===== config.mk =====
export PLATFORM = ihp-sg13g2
export DESIGN_NAME = bus_rr_arbiter
export DESIGN_NICKNAME = d
export VERILOG_FILES = /design/src/rtl/bus_rr_arbiter.sv
export SDC_FILE = /design/constraint.sdc
export NUM_CORES = 1
export LEC_CHECK = 0
export ABC_AREA = 1
export BUFFER_PORTS_ARGS = -buffer_cell sg13g2_buf_2
export CORE_ASPECT_RATIO = 2
export CORE_UTILIZATION = 30
export CTS_CLUSTER_SIZE = 4
export DETAILED_ROUTE_END_ITERATION = 6
export PLACE_DENSITY = 0.56
export SYNTH_ARGS = -nofsm -noshare
export SYNTH_HDL_FRONTEND = slang
export SYNTH_SLANG_ARGS = --single-unit

===== constraint.sdc =====
create_clock -name BUS_CLK -period 3.9 [get_ports BUS_CLK]
set_input_delay 0.585 -clock BUS_CLK [delete_from_list [all_inputs] [get_ports BUS_CLK]]
set_output_delay 0.585 -clock BUS_CLK [all_outputs]
set_load 0.01 [all_outputs]

===== src/rtl/bus_rr_arbiter.sv =====
// Round-robin arbiter for the shared system bus: one-hot grant held for a whole
// tenure, one dead turnaround cycle between owners, and a stall watchdog.
module bus_rr_arbiter #(
    parameter int N       = 6,
    parameter int ID_W    = 3,
    parameter int TIMEOUT = 64
) (
    input  logic            BUS_CLK,
    input  logic            RST,
    input  logic [N-1:0]    BR,
    input  logic [N-1:0]    ACK_OUT,
    output logic [N-1:0]    BG,
    output logic            ACK_IN,
    output logic            BUS_BUSY,
    output logic [ID_W-1:0] GRANT_ID,
    output logic            TIMEOUT_ERR,
    output logic [1:0]      state_dbg
);

    localparam int CNT_W = (TIMEOUT < 2) ? 1 : $clog2(TIMEOUT + 1);
    localparam logic [CNT_W-1:0] CNT_MAX  = CNT_W'(TIMEOUT);
    localparam logic [CNT_W-1:0] CNT_LAST = (TIMEOUT == 0) ? '0 : CNT_W'(TIMEOUT - 1);
    localparam logic [ID_W-1:0]  LAST_ID  = ID_W'(N - 1);

    typedef enum logic [1:0] {
        IDLE    = 2'd0,
        GRANT   = 2'd1,
        RELEASE = 2'd2
    } state_t;

    state_t          state;
    logic [ID_W-1:0] ptr;
    logic [CNT_W-1:0] cnt;

    logic            found;
    logic [ID_W-1:0] winner;
    logic            owner_ack;
    logic            owner_req;
    logic            timeout_hit;
    logic            tenure_end;
    logic [ID_W-1:0] next_ptr;

    assign ACK_IN    = |ACK_OUT;
    assign state_dbg = state;

    // BG is one-hot, so masking with it picks out the owner's own bits.
    assign owner_ack   = |(ACK_OUT & BG);
    assign owner_req   = |(BR & BG);
    assign timeout_hit = (TIMEOUT != 0) && (cnt == CNT_LAST);
    assign tenure_end  = owner_ack || !owner_req || timeout_hit;
    assign next_ptr    = (GRANT_ID == LAST_ID) ? '0 : GRANT_ID + ID_W'(1);

    // Scan from ptr upward, wrapping modulo N; the first requester found wins.
    always_comb begin
        found  = 1'b0;
        winner = '0;
        for (int i = 0; i < N; i++) begin
            int idx;
            idx = int'(ptr) + i;
            if (idx >= N) begin
                idx = idx - N;
            end
            if (!found && BR[idx]) begin
                found  = 1'b1;
                winner = ID_W'(idx);
            end
        end
    end

    always_ff @(posedge BUS_CLK or posedge RST) begin
        if (RST) begin
            state       <= IDLE;
            BG          <= '0;
            BUS_BUSY    <= 1'b0;
            GRANT_ID    <= '0;
            TIMEOUT_ERR <= 1'b0;
            cnt         <= '0;
            ptr         <= '0;
        end else begin
            TIMEOUT_ERR <= 1'b0;
            case (state)
                IDLE, RELEASE: begin
                    if (found) begin
                        BG       <= {{(N-1){1'b0}}, 1'b1} << winner;
                        GRANT_ID <= winner;
                        BUS_BUSY <= 1'b1;
                        cnt      <= '0;
                        state    <= GRANT;
                    end else begin
                        state <= IDLE;
                    end
                end
                GRANT: begin
                    if (tenure_end) begin
                        BG          <= '0;
                        BUS_BUSY    <= 1'b0;
                        GRANT_ID    <= '0;
                        ptr         <= next_ptr;
                        state       <= RELEASE;
                        // Only a pure stall is an error; ACK or abandon wins the tie.
                        TIMEOUT_ERR <= !owner_ack && owner_req && timeout_hit;
                    end else if (cnt != CNT_MAX) begin
                        cnt <= cnt + CNT_W'(1);
                    end
                end
                default: begin
                    BG       <= '0;
                    BUS_BUSY <= 1'b0;
                    GRANT_ID <= '0;
                    state    <= IDLE;
                end
            endcase
        end
    end

endmodule


==> results of run 1 <==
worst max-delay path: stages, from the launching register on:
cell,delay [ns]
dfrbpq_1,0.22
buf_1,0.20
buf_1,0.20
a21oi_1,0.16
inv_1,0.05
nand3_1,0.11
nand3_1,0.12
nand3_1,0.14
nor2b_1,0.08
nand3_1,0.12
o21ai_1,0.26
buf_1,0.24
nand2_1,0.09
nand2_1,0.05
stage by stage:
stage               setup slack [ns]  instances  hold WS (ns)  area [um2]
floorplan                       2.18        249         0.291        3030
global placement                1.70        279         0.293        3240
detailed placement              1.69        279         0.293        3240
CTS                             1.71        285         0.301        3370
global route                    1.48        285         0.308        3370
finish                          1.75        285         0.294        3370
layout make-up:
class                           count  area share
Clock buffer                        5      0.0350
Clock inverter                      1     0.00162
Inverter                           34      0.0571
Multi-Input combinational cell    188       0.484
Sequential cell                    23       0.335
Timing Repair Buffer               34      0.0879
Yosys cell counts:
cell type | n | area, um2
nor2_1 | 28 | 203
a21oi_2 | 2 | 29.0
nor2b_1 | 6 | 54.4
nand3_1 | 20 | 181
and2_1 | 1 | 9.07
nor2_2 | 3 | 32.7
a221oi_1 | 2 | 29.0
inv_2 | 1 | 7.26
nand2b_2 | 1 | 14.5
nand3b_1 | 1 | 12.7
o21ai_1 | 18 | 163
inv_4 | 1 | 10.9
inv_1 | 32 | 174
nand4_1 | 3 | 32.7
nor4_1 | 2 | 21.8
dfrbpq_1 | 23 | 1130
buf_4 | 1 | 14.5
xor2_1 | 1 | 14.5
a21oi_1 | 8 | 72.6
nand2_2 | 17 | 185
a21o_1 | 1 | 12.7
buf_8 | 3 | 70.8
xnor2_1 | 1 | 14.5
nand2_1 | 65 | 472
nor3_1 | 6 | 54.4
nand2b_1 | 2 | 18.1
worst max path at each step:
| stage | start | to | slack (ns) | cells after the start |
|---|---|---|---|---|
| 2_1_floorplan | BR[2] | GRANT_ID[0] | 2.18 | 12 |
| 3_3_place_gp | BR[2] | BG[1] | 1.70 | 13 |
| 3_5_place_dp | BR[2] | BG[4] | 1.69 | 13 |
| 4_1_cts | ptr[0] | BG[4] | 1.71 | 13 |
| 5_1_grt | ptr[0] | BG[4] | 1.48 | 13 |
| 6_report | ptr[0] | BG[4] | 1.75 | 13 |
power breakdown:
| part | switching (uW) | internal (uW) |
|---|---|---|
| combinational | 424 | 220 |
| clock | 58.1 | 95.2 |
| sequential | 48.4 | 432 |
per-layer routing:
| metal | GRT usage | wire length (um) | up-vias |
|---|---|---|---|
| Metal1 | - | - | 881 |
| Metal2 | 0.164 | 4480 | 663 |
| Metal3 | 0.0471 | 1640 | 14 |
| Metal4 | 0 | 136 | 0 |
| Metal5 | 0 | 0 | - |
kinds of logic after synthesis:
logic type / after synthesis / synth area share
buffers and inverters: 38 / 0.0916
and+or+nand+nor: 155 / 0.426
xor gates and xnor gates: 2 / 0.00958
DFF: 23 / 0.372
AOI/OAI and AO/OA: 31 / 0.101
placed cells by master (no fill, tap or decap), drive strengths merged:
cell type	count
dfrbpq	23
inv	35
nor2	31
nand2b	3
nand2	82
a21o	1
nand4	3
a221oi	2
nand3	20
a21oi	10
nor2b	6
nor4	2
xor2	1
and2	1
xnor2	1
buf	39
nor3	6
nand3b	1
o21ai	18
state kept, by name, indices dropped and copies added (netlist names):
register	cells
BUS_BUSY	1
ptr	3
BG	6
cnt	7
state_dbg	2
TIMEOUT_ERR	1
GRANT_ID	3
==> results.py, run 1 <==
metrics = {
    "outcome": {
        "outcome": "complete, no violations",
    },
    "sta": {
        "fmax_mhz": 465,
        "clock-skew-final_ns": 0.00186,
        "relSlewSlack": 0.897,
        "final-setup-viol-count": 0,
        "period_needed_ns": 2.15,
        "drv_fanout": 0,
        "post-route-period-util": 0.552,
        "tightest_slew_ns": 0.257,
        "setup_tns_ns": 0,
        "timing.final.max_slew_violations": 0,
        "rsz0062_at_grt": "no",
        "hold_violations": 0,
    },
    "grt": {
        "grt_antenna_before_repair": 0,
        "grt_max_degree": 9,
        "grt_use_total": 0.0494,
        "grt_pass1_wl_mm": 9.94,
        "globalRoute.totalOverflow": 0,
        "grt_pass1_vias": 1502,
    },
    "yosys": {
        "synthCells": 249,
        "netlist_area_mm2": 0.00303,
        "postSynthNetCount": 263,
        "synth_cell_type_count": 26,
        "synth-seq-cells": 23,
        "avgSynthCellArea_um2": 12.2,
        "yosysWarnings": 1,
        "ys_seq_area_frac": 0.372,
    },
    "hold_path": {
        "hold_path.class": "reg -> reg",
        "min-delay-start": "BUS_BUSY",
        "whs_endpoint": "BUS_BUSY",
        "worstHoldPathCells": 2,
    },
    "routing": {
        "drt-vias-per-instance": 5.47,
        "antenna_left": 0,
        "wire_per_inst_um": 22.0,
        "drc_errors": 0,
        "wl_mm": 6.26,
        "routed-via-count": 1558,
        "drt_iter0_markers": 108,
        "firstDrtPassIters": 4,
    },
    "setup_path": {
        "critical_path_arrival_ns": 2.17,
        "r2r-start": "ptr[0]",
        "cp_max_fo": 8,
        "rr_worst_depth": 13,
        "end_kind": "flip-flop",
        "rrSetupSlack_ns": 1.75,
        "crit_path_start_kind": "flip-flop",
        "required_ns": 3.92,
        "worstSetupPathType": "reg -> reg",
        "timing.rr.end": "BG[4]",
    },
    "clock_tree": {
        "postCtsSetupBuffers": 0,
        "cts_buffers": 5,
        "clock_latency_ns": 0.14,
        "root_buffer": "buf_8",
        "ctsHtreeMaxLevel": 2,
        "clkSinkCount": 23,
        "cts.reportedPaths.clkPinSlew_ns": 0.03,
        "cts.path.max_buffers": 2,
        "cts_resized": 0,
        "postCtsHoldBufs": 0,
        "cts_tree": "done",
    },
    "power_and_ir_drop": {
        "power_uw": 1280,
        "powerDensity_mw_per_mm2": 380,
        "p_leak_uw": 0.408,
        "vdd_drop_max_v": 0.00258,
    },
    "layout": {
        "fillCellCount": 712,
        "syn2layout_area_growth_pct": 11.0,
        "final_core_util": 0.341,
        "final_nets": 300,
        "n_antenna_cell": 0,
        "layout-drive-gt1-share": 0.200,
        "multi_input_area_mm2": 0.00163,
        "final-seq-area_mm2": 0.00113,
    },
    "floorplan": {
        "fp-row-count": 37,
        "ios": 28,
        "die_w_um": 106,
        "core_area_mm2": 0.00987,
        "taps": 0,
        "start_util": 0.307,
        "dieArea_mm2": 0.0188,
        "die_h_um": 177,
    },
    "placed_design": {
        "io_buffers": 27,
        "gp_routability_congestion": 0.446,
        "hpwl_mm": 5.27,
    },
    "run": {
        "timing.max_cap.violations": 0,
    },
}
(Power assumes the default switching activity.)
==> run 2: changes to the inputs <==
--- a/config.mk
+++ b/config.mk
@@ -5,13 +5,13 @@
 export SDC_FILE = /design/constraint.sdc
 export NUM_CORES = 1
 export LEC_CHECK = 0
-export ABC_AREA = 1
+export ABC_AREA = 0
 export BUFFER_PORTS_ARGS = -buffer_cell sg13g2_buf_2
 export CORE_ASPECT_RATIO = 2
 export CORE_UTILIZATION = 30
 export CTS_CLUSTER_SIZE = 4
 export DETAILED_ROUTE_END_ITERATION = 6
-export PLACE_DENSITY = 0.56
+export PLACE_DENSITY = 0.55
 export SYNTH_ARGS = -nofsm -noshare
 export SYNTH_HDL_FRONTEND = slang
 export SYNTH_SLANG_ARGS = --single-unit
==> constraint.sdc (replaced) <==
create_clock -name BUS_CLK -period 2.1 [get_ports BUS_CLK]
set_input_delay 0.315 -clock BUS_CLK [delete_from_list [all_inputs] [get_ports BUS_CLK]]
set_output_delay 0.315 -clock BUS_CLK [all_outputs]
set_load 0.01 [all_outputs]
==> run 2 against run 1 <==
Net effect:
- via count grew 25%
- final area grew 11%
- setup slack lost 1.5 ns
- register-to-register slack lost 1.5 ns
- critical path depth shrank 3
- sequential cell count is the same
- worst hold slack lost 0.015 ns
- die area grew 11%
- wire length grew 30%
- synthesized cell count shrank 6.4%
- cell count shrank 2.8%
- critical path type unchanged
- largest power group unchanged
==> results.py, run 2 <==
metrics = {
    "outcome": {
        "outcome": "complete, no violations",
    },
    "grt": {
        "grt_pass1_vias": 1784,
        "grt_use_total": 0.0552,
        "globalRoute.totalOverflow": 0,
        "grt_antenna_before_repair": 0,
        "grt_pass1_wl_mm": 12.5,
        "grt_max_degree": 9,
    },
    "setup_path": {
        "cp_max_fo": 6,
        "cp_num_buf_inv": 2,
        "cpPeakStageDelay_ns": 0.26,
        "crit_end": "BG[5]",
        "required_ns": 2.11,
        "path_depth": 10,
        "cp_slowest_cell": "dfrbpq_1",
        "timing.rr.end": "BG[5]",
        "cp_top_family": "compound AO/OA/AOI/OAI gates",
        "critical_path_arrival_ns": 1.90,
        "crit_top_cell": "o21ai_1",
        "cp_cell_sequence": "buf_1 > buf_1 > mux4_1 > mux2_1 > o21ai_1 > o21ai_1 > a221oi_1 > nor2b_1 > nand2_1 > o21ai_1",
        "worst_setup_path_startpoint": "ptr[2]",
        "r2r-start": "ptr[2]",
        "rrSetupSlack_ns": 0.21,
        "worstSetupPathType": "reg -> reg",
        "end_kind": "flip-flop",
        "crit_path_start_kind": "flip-flop",
        "rr_worst_depth": 10,
    },
    "layout": {
        "fin_cells": 277,
        "top_register": "cnt",
        "layout-drive-gt1-share": 0.170,
        "largest_reg_flops": 7,
        "final_cell_mix": "o21ai_1 (33), buf_2 (30), nand2_1 (25), dfrbpq_1 (23), buf_1 (22)",
        "final_nets": 292,
        "final_common_cell": "o21ai_1",
        "top_regs": "cnt x7, BG x6",
        "n_antenna_cell": 0,
        "syn2layout_area_growth_pct": 6.93,
    },
    "clock_tree": {
        "cts.reportedPaths.clkPinSlew_ns": 0.03,
        "postCtsSetupBuffers": 0,
        "clkSinkCount": 23,
        "root_buffer": "buf_8",
        "clock_latency_ns": 0.14,
        "postCtsHoldBufs": 0,
        "cts_tree": "done",
        "cts_buffers": 5,
        "ctsHtreeMaxLevel": 2,
        "cts_resized": 0,
        "cts.path.max_buffers": 2,
    },
    "sta": {
        "period_needed_ns": 1.89,
        "clock-skew-final_ns": 0.00142,
        "setup_slack_ns": 0.205,
        "fmax_mhz": 528,
        "rsz0062_at_grt": "no",
        "hold_violations": 0,
        "relSlewSlack": 0.858,
        "drv_fanout": 0,
        "post-route-period-util": 0.902,
        "timing.final.max_slew_violations": 0,
        "setup_tns_ns": 0,
        "tightest_slew_ns": 0.356,
        "final-setup-viol-count": 0,
    },
    "placed_design": {
        "gp_routability_congestion": 0.461,
        "placedCellCount": 271,
        "hpwl_mm": 6.65,
        "dp_slack_ns": 0.220,
        "io_buffers": 27,
    },
    "floorplan": {
        "ios": 28,
        "taps": 0,
        "core_area_mm2": 0.0112,
        "dieArea_mm2": 0.0208,
        "die_w_um": 111,
        "start_util": 0.311,
        "fp-row-count": 39,
        "die_h_um": 187,
    },
    "yosys": {
        "synthMostInstantiatedCell": "o21ai_1",
        "synth_cell_type_count": 34,
        "synth_area_leader_cell": "dfrbpq_1",
        "synth_area_leaders": "dfrbpq_1 (32%), o21ai_1 (8.6%), mux4_1 (5.5%)",
        "avgSynthCellArea_um2": 14.9,
        "netlist.area_leader.share": 0.324,
        "synth_common_cells": "o21ai_1 (33), nand2_1 (25), dfrbpq_1 (23), nor2_1 (21)",
        "yosysWarnings": 1,
        "synthCells": 233,
        "postSynthNetCount": 247,
        "synth-seq-cells": 23,
        "netlist_area_mm2": 0.00348,
        "synth-main-ff-cell": "dfrbpq_1",
        "ys_seq_area_frac": 0.324,
    },
    "routing": {
        "wl_mm": 8.13,
        "firstDrtPassIters": 4,
        "drc_errors": 0,
        "drt-vias-per-instance": 7.03,
        "wire_per_inst_um": 29.3,
        "drt_iter0_markers": 126,
        "routed-via-count": 1948,
        "antenna_left": 0,
    },
    "power_and_ir_drop": {
        "power_uw": 2460,
        "p_leak_uw": 0.475,
        "powerDensity_mw_per_mm2": 662,
        "vdd_drop_max_v": 0.00516,
    },
    "hold_path": {
        "hold_path.class": "reg -> reg",
    },
    "run": {
        "timing.max_cap.violations": 0,
    },
}
[run 2: cell count changes after synthesis, moves of 9 or more]
cell	delta
nand3_1	-9
o21ai_1	+15
nand2_2	-17
inv_1	-23
nand2b_1	+9
nand2_1	-40
[run 2: worst min-delay path by stage]
stage,slack [ns],startpoint,cells after the start,to
after floorplan,0.25,cnt[6],1,TIMEOUT_ERR
after global placement,0.27,cnt[6],1,TIMEOUT_ERR
after detailed placement,0.27,cnt[6],1,TIMEOUT_ERR
after CTS,0.28,cnt[6],1,TIMEOUT_ERR
after global routing,0.31,cnt[6],1,TIMEOUT_ERR
final,0.28,cnt[6],1,TIMEOUT_ERR
[run 2: power breakdown]
part	switching, uW	internal, uW	total [uW]
registers	92.0	775	867
logic	738	570	1310
clock network	113	177	290
[run 2: final cells by class]
class / instances / area [um2]
clock buffers: 5 / 118
clock inverters: 1 / 5.44
fillers: 781 / 7460
inverters: 11 / 63.5
multi-input cells: 185 / 1980
flip-flops and latches: 23 / 1130
repair buffers: 52 / 432
[run 2: per-layer routing]
metal,up-vias,GRT usage,routed length [um],part of all wire
Metal2,907,0.177,5040,0.62
Metal1,947,-,-,-
Metal3,94,0.0560,2490,0.31
Metal5,-,0,0,0
Metal4,0,0.00178,590,0.073
[run 2: stage by stage]
stage               hold slack [ns]  instance area, um2   util
finish                        0.279                3720  0.333
floorplan                     0.254                3480      -
detailed placement            0.273                3600  0.322
global route                  0.306                3720  0.333
CTS                           0.281                3720  0.333
global placement              0.273                3600  0.322
[run 2: kinds of logic after synthesis]
logic type             synth area share
AND/OR/NAND/NOR                   0.277
AO/OA/AOI/OAI                     0.177
buffers and inverters             0.108
flip-flops                        0.324
multiplexers                      0.115
==> run 3: changes to the inputs <==
--- a/config.mk
+++ b/config.mk
@@ -7,11 +7,10 @@
 export LEC_CHECK = 0
 export ABC_AREA = 0
 export BUFFER_PORTS_ARGS = -buffer_cell sg13g2_buf_2
-export CORE_ASPECT_RATIO = 2
-export CORE_UTILIZATION = 30
+export CORE_UTILIZATION = 50
 export CTS_CLUSTER_SIZE = 4
 export DETAILED_ROUTE_END_ITERATION = 6
-export PLACE_DENSITY = 0.55
+export PLACE_DENSITY = 0.8
 export SYNTH_ARGS = -nofsm -noshare
 export SYNTH_HDL_FRONTEND = slang
 export SYNTH_SLANG_ARGS = --single-unit
==> constraint.sdc (replaced) <==
create_clock -name BUS_CLK -period 2.1 [get_ports BUS_CLK]
set_input_delay 0.42 -clock BUS_CLK [delete_from_list [all_inputs] [get_ports BUS_CLK]]
set_output_delay 0.42 -clock BUS_CLK [all_outputs]
set_load 0.01 [all_outputs]
==> run 3 against run 2 <==
Net effect:
- cell count fell by 1.4%
- wire length fell by 19%
- sequential power rose by 2%
- clock skew barely moved
==> results.py, run 3 (synthesis results as in run 2) <==
metrics = {
    "sta": {
        "setup_tns_ns": 0,
        "fmax_mhz": 537,
        "period_needed_ns": 1.86,
        "hold_violations": 0,
        "final-setup-viol-count": 0,
        "relSlewSlack": 0.871,
        "rsz0062_at_grt": "no",
        "drv_fanout": 0,
        "clock-skew-final_ns": 0.00121,
        "post-route-period-util": 0.887,
        "tightest_slew_ns": 0.325,
        "timing.final.max_slew_violations": 0,
    },
    "power_and_ir_drop": {
        "powerDensity_mw_per_mm2": 625,
        "vdd_drop_max_v": 0.00521,
        "p_leak_uw": 0.204,
    },
    "clock_tree": {
        "clkSinkCount": 23,
        "cts.reportedPaths.clkPinSlew_ns": 0.04,
        "ctsHtreeMaxLevel": 2,
        "cts.path.max_buffers": 2,
        "cts_buffers": 5,
        "cts_tree": "done",
        "root_buffer": "buf_4",
        "clock_latency_ns": 0.19,
    },
    "layout": {
        "largest_reg_flops": 7,
        "top_regs": "cnt x7, BG x6",
        "final_common_cell": "o21ai_1",
        "final_nets": 288,
        "n_antenna_cell": 0,
        "syn2layout_area_growth_pct": 4.74,
        "layout-drive-gt1-share": 0.168,
        "fin_cells": 273,
        "final_cell_mix": "o21ai_1 (33), buf_2 (28), nand2_1 (25), dfrbpq_1 (22), nor2_1 (21)",
        "top_register": "cnt",
    },
    "routing": {
        "firstDrtPassIters": 4,
        "wire_per_inst_um": 24.0,
        "drt_iter0_markers": 191,
        "drt-vias-per-instance": 6.73,
        "wl_mm": 6.56,
        "routed-via-count": 1837,
        "drc_errors": 0,
        "antenna_left": 0,
    },
    "floorplan": {
        "ios": 28,
        "dieArea_mm2": 0.0140,
        "start_util": 0.528,
        "die_w_um": 118,
        "core_area_mm2": 0.00659,
        "fp-row-count": 21,
        "die_h_um": 118,
        "taps": 0,
    },
    "setup_path": {
        "timing.rr.end": "BG[4]",
        "rrSetupSlack_ns": 0.24,
        "worstSetupPathType": "reg -> reg",
        "r2r-start": "ptr[2]",
        "end_kind": "flip-flop",
        "critical_path_arrival_ns": 1.92,
        "worst_setup_path_startpoint": "ptr[2]",
        "crit_end": "BG[4]",
        "required_ns": 2.16,
        "cp_max_fo": 7,
        "rr_worst_depth": 9,
        "crit_path_start_kind": "flip-flop",
    },
    "grt": {
        "use_metal3": 0.103,
        "globalRoute.totalOverflow": 0,
        "grt_use_total": 0.0675,
        "use_metal2": 0.171,
        "busiest_layer": "Metal2",
        "grt_max_degree": 9,
        "grt_pass1_wl_mm": 10.9,
        "grt_antenna_before_repair": 0,
        "metal4_usage": 0.00474,
        "grt_pass1_vias": 1783,
    },
    "outcome": {
        "outcome": "complete, no violations",
    },
    "run": {
        "timing.max_cap.violations": 0,
    },
    "placed_design": {
        "gp_routability_congestion": 0.535,
        "hpwl_mm": 5.33,
        "placedCellCount": 267,
        "io_buffers": 27,
    },
    "hold_path": {
        "hold_path.class": "reg -> reg",
    },
}
==> run 3: cell types whose count changed in the layout (fill, tap and decap cells not counted), sizes merged <==
cell	change
buf	-4
==> run 3: where the power goes <==
group / switching, uW / internal (uW) / total, uW
Sequential: 107 / 775 / 882
Combinational: 666 / 553 / 1220
Clock: 88.8 / 89.1 / 178
Total: 862 / 1420 / 2280
==> run 3: critical path: stages, from the launching register on <==
cell	delay [ns]
dfrbpq_1	0.29
buf_2	0.17
mux2_2	0.21
o21ai_1	0.13
nor2_1	0.12
a221oi_1	0.28
a21o_1	0.23
buf_1	0.16
nand2_1	0.08
o21ai_1	0.05
==> run 3: layer usage <==
layer | up-vias | wire length, um
Metal1 | 935 | -
Metal2 | 840 | 3310
Metal3 | 62 | 2910
Metal4 | 0 | 331
Metal5 | - | 0
==> run 3: worst min path at each step <==
stage                start     endpoint  cells past startpoint
global placement    cnt[6]  TIMEOUT_ERR                      1
CTS                 cnt[6]  TIMEOUT_ERR                      1
floorplan           cnt[6]  TIMEOUT_ERR                      1
global route        cnt[6]  TIMEOUT_ERR                      1
finish              cnt[6]  TIMEOUT_ERR                      1
detailed placement  cnt[6]  TIMEOUT_ERR                      1
==> run 3: layout make-up <==
cell class,count,area (um2)
fill,365,2940
multi-input combinational,185,1980
sequential,23,1130
timing repair buffer,48,399
clock buffer,5,72.6
inverter,11,63.5
clock inverter,1,5.44
==> run 3: repair_timing <==
action,CTS,global route
setup buffers,0,0
hold buffers,0,0
resized for setup,0,1
setup endpoints to repair,0,1
==> run 3: stage by stage <==
stage               total power [uW]   util  setup WS (ns)  hold WS [ns]  area, um2
detailed placement              2100  0.541          0.170         0.274       3570
finish                          2280  0.553          0.238         0.284       3650
global placement                2080  0.541          0.240         0.269       3570
CTS                             2280  0.553          0.168         0.288       3650
global route                    2450  0.553         0.0789         0.307       3650
floorplan                       1980      -          0.414         0.254       3480
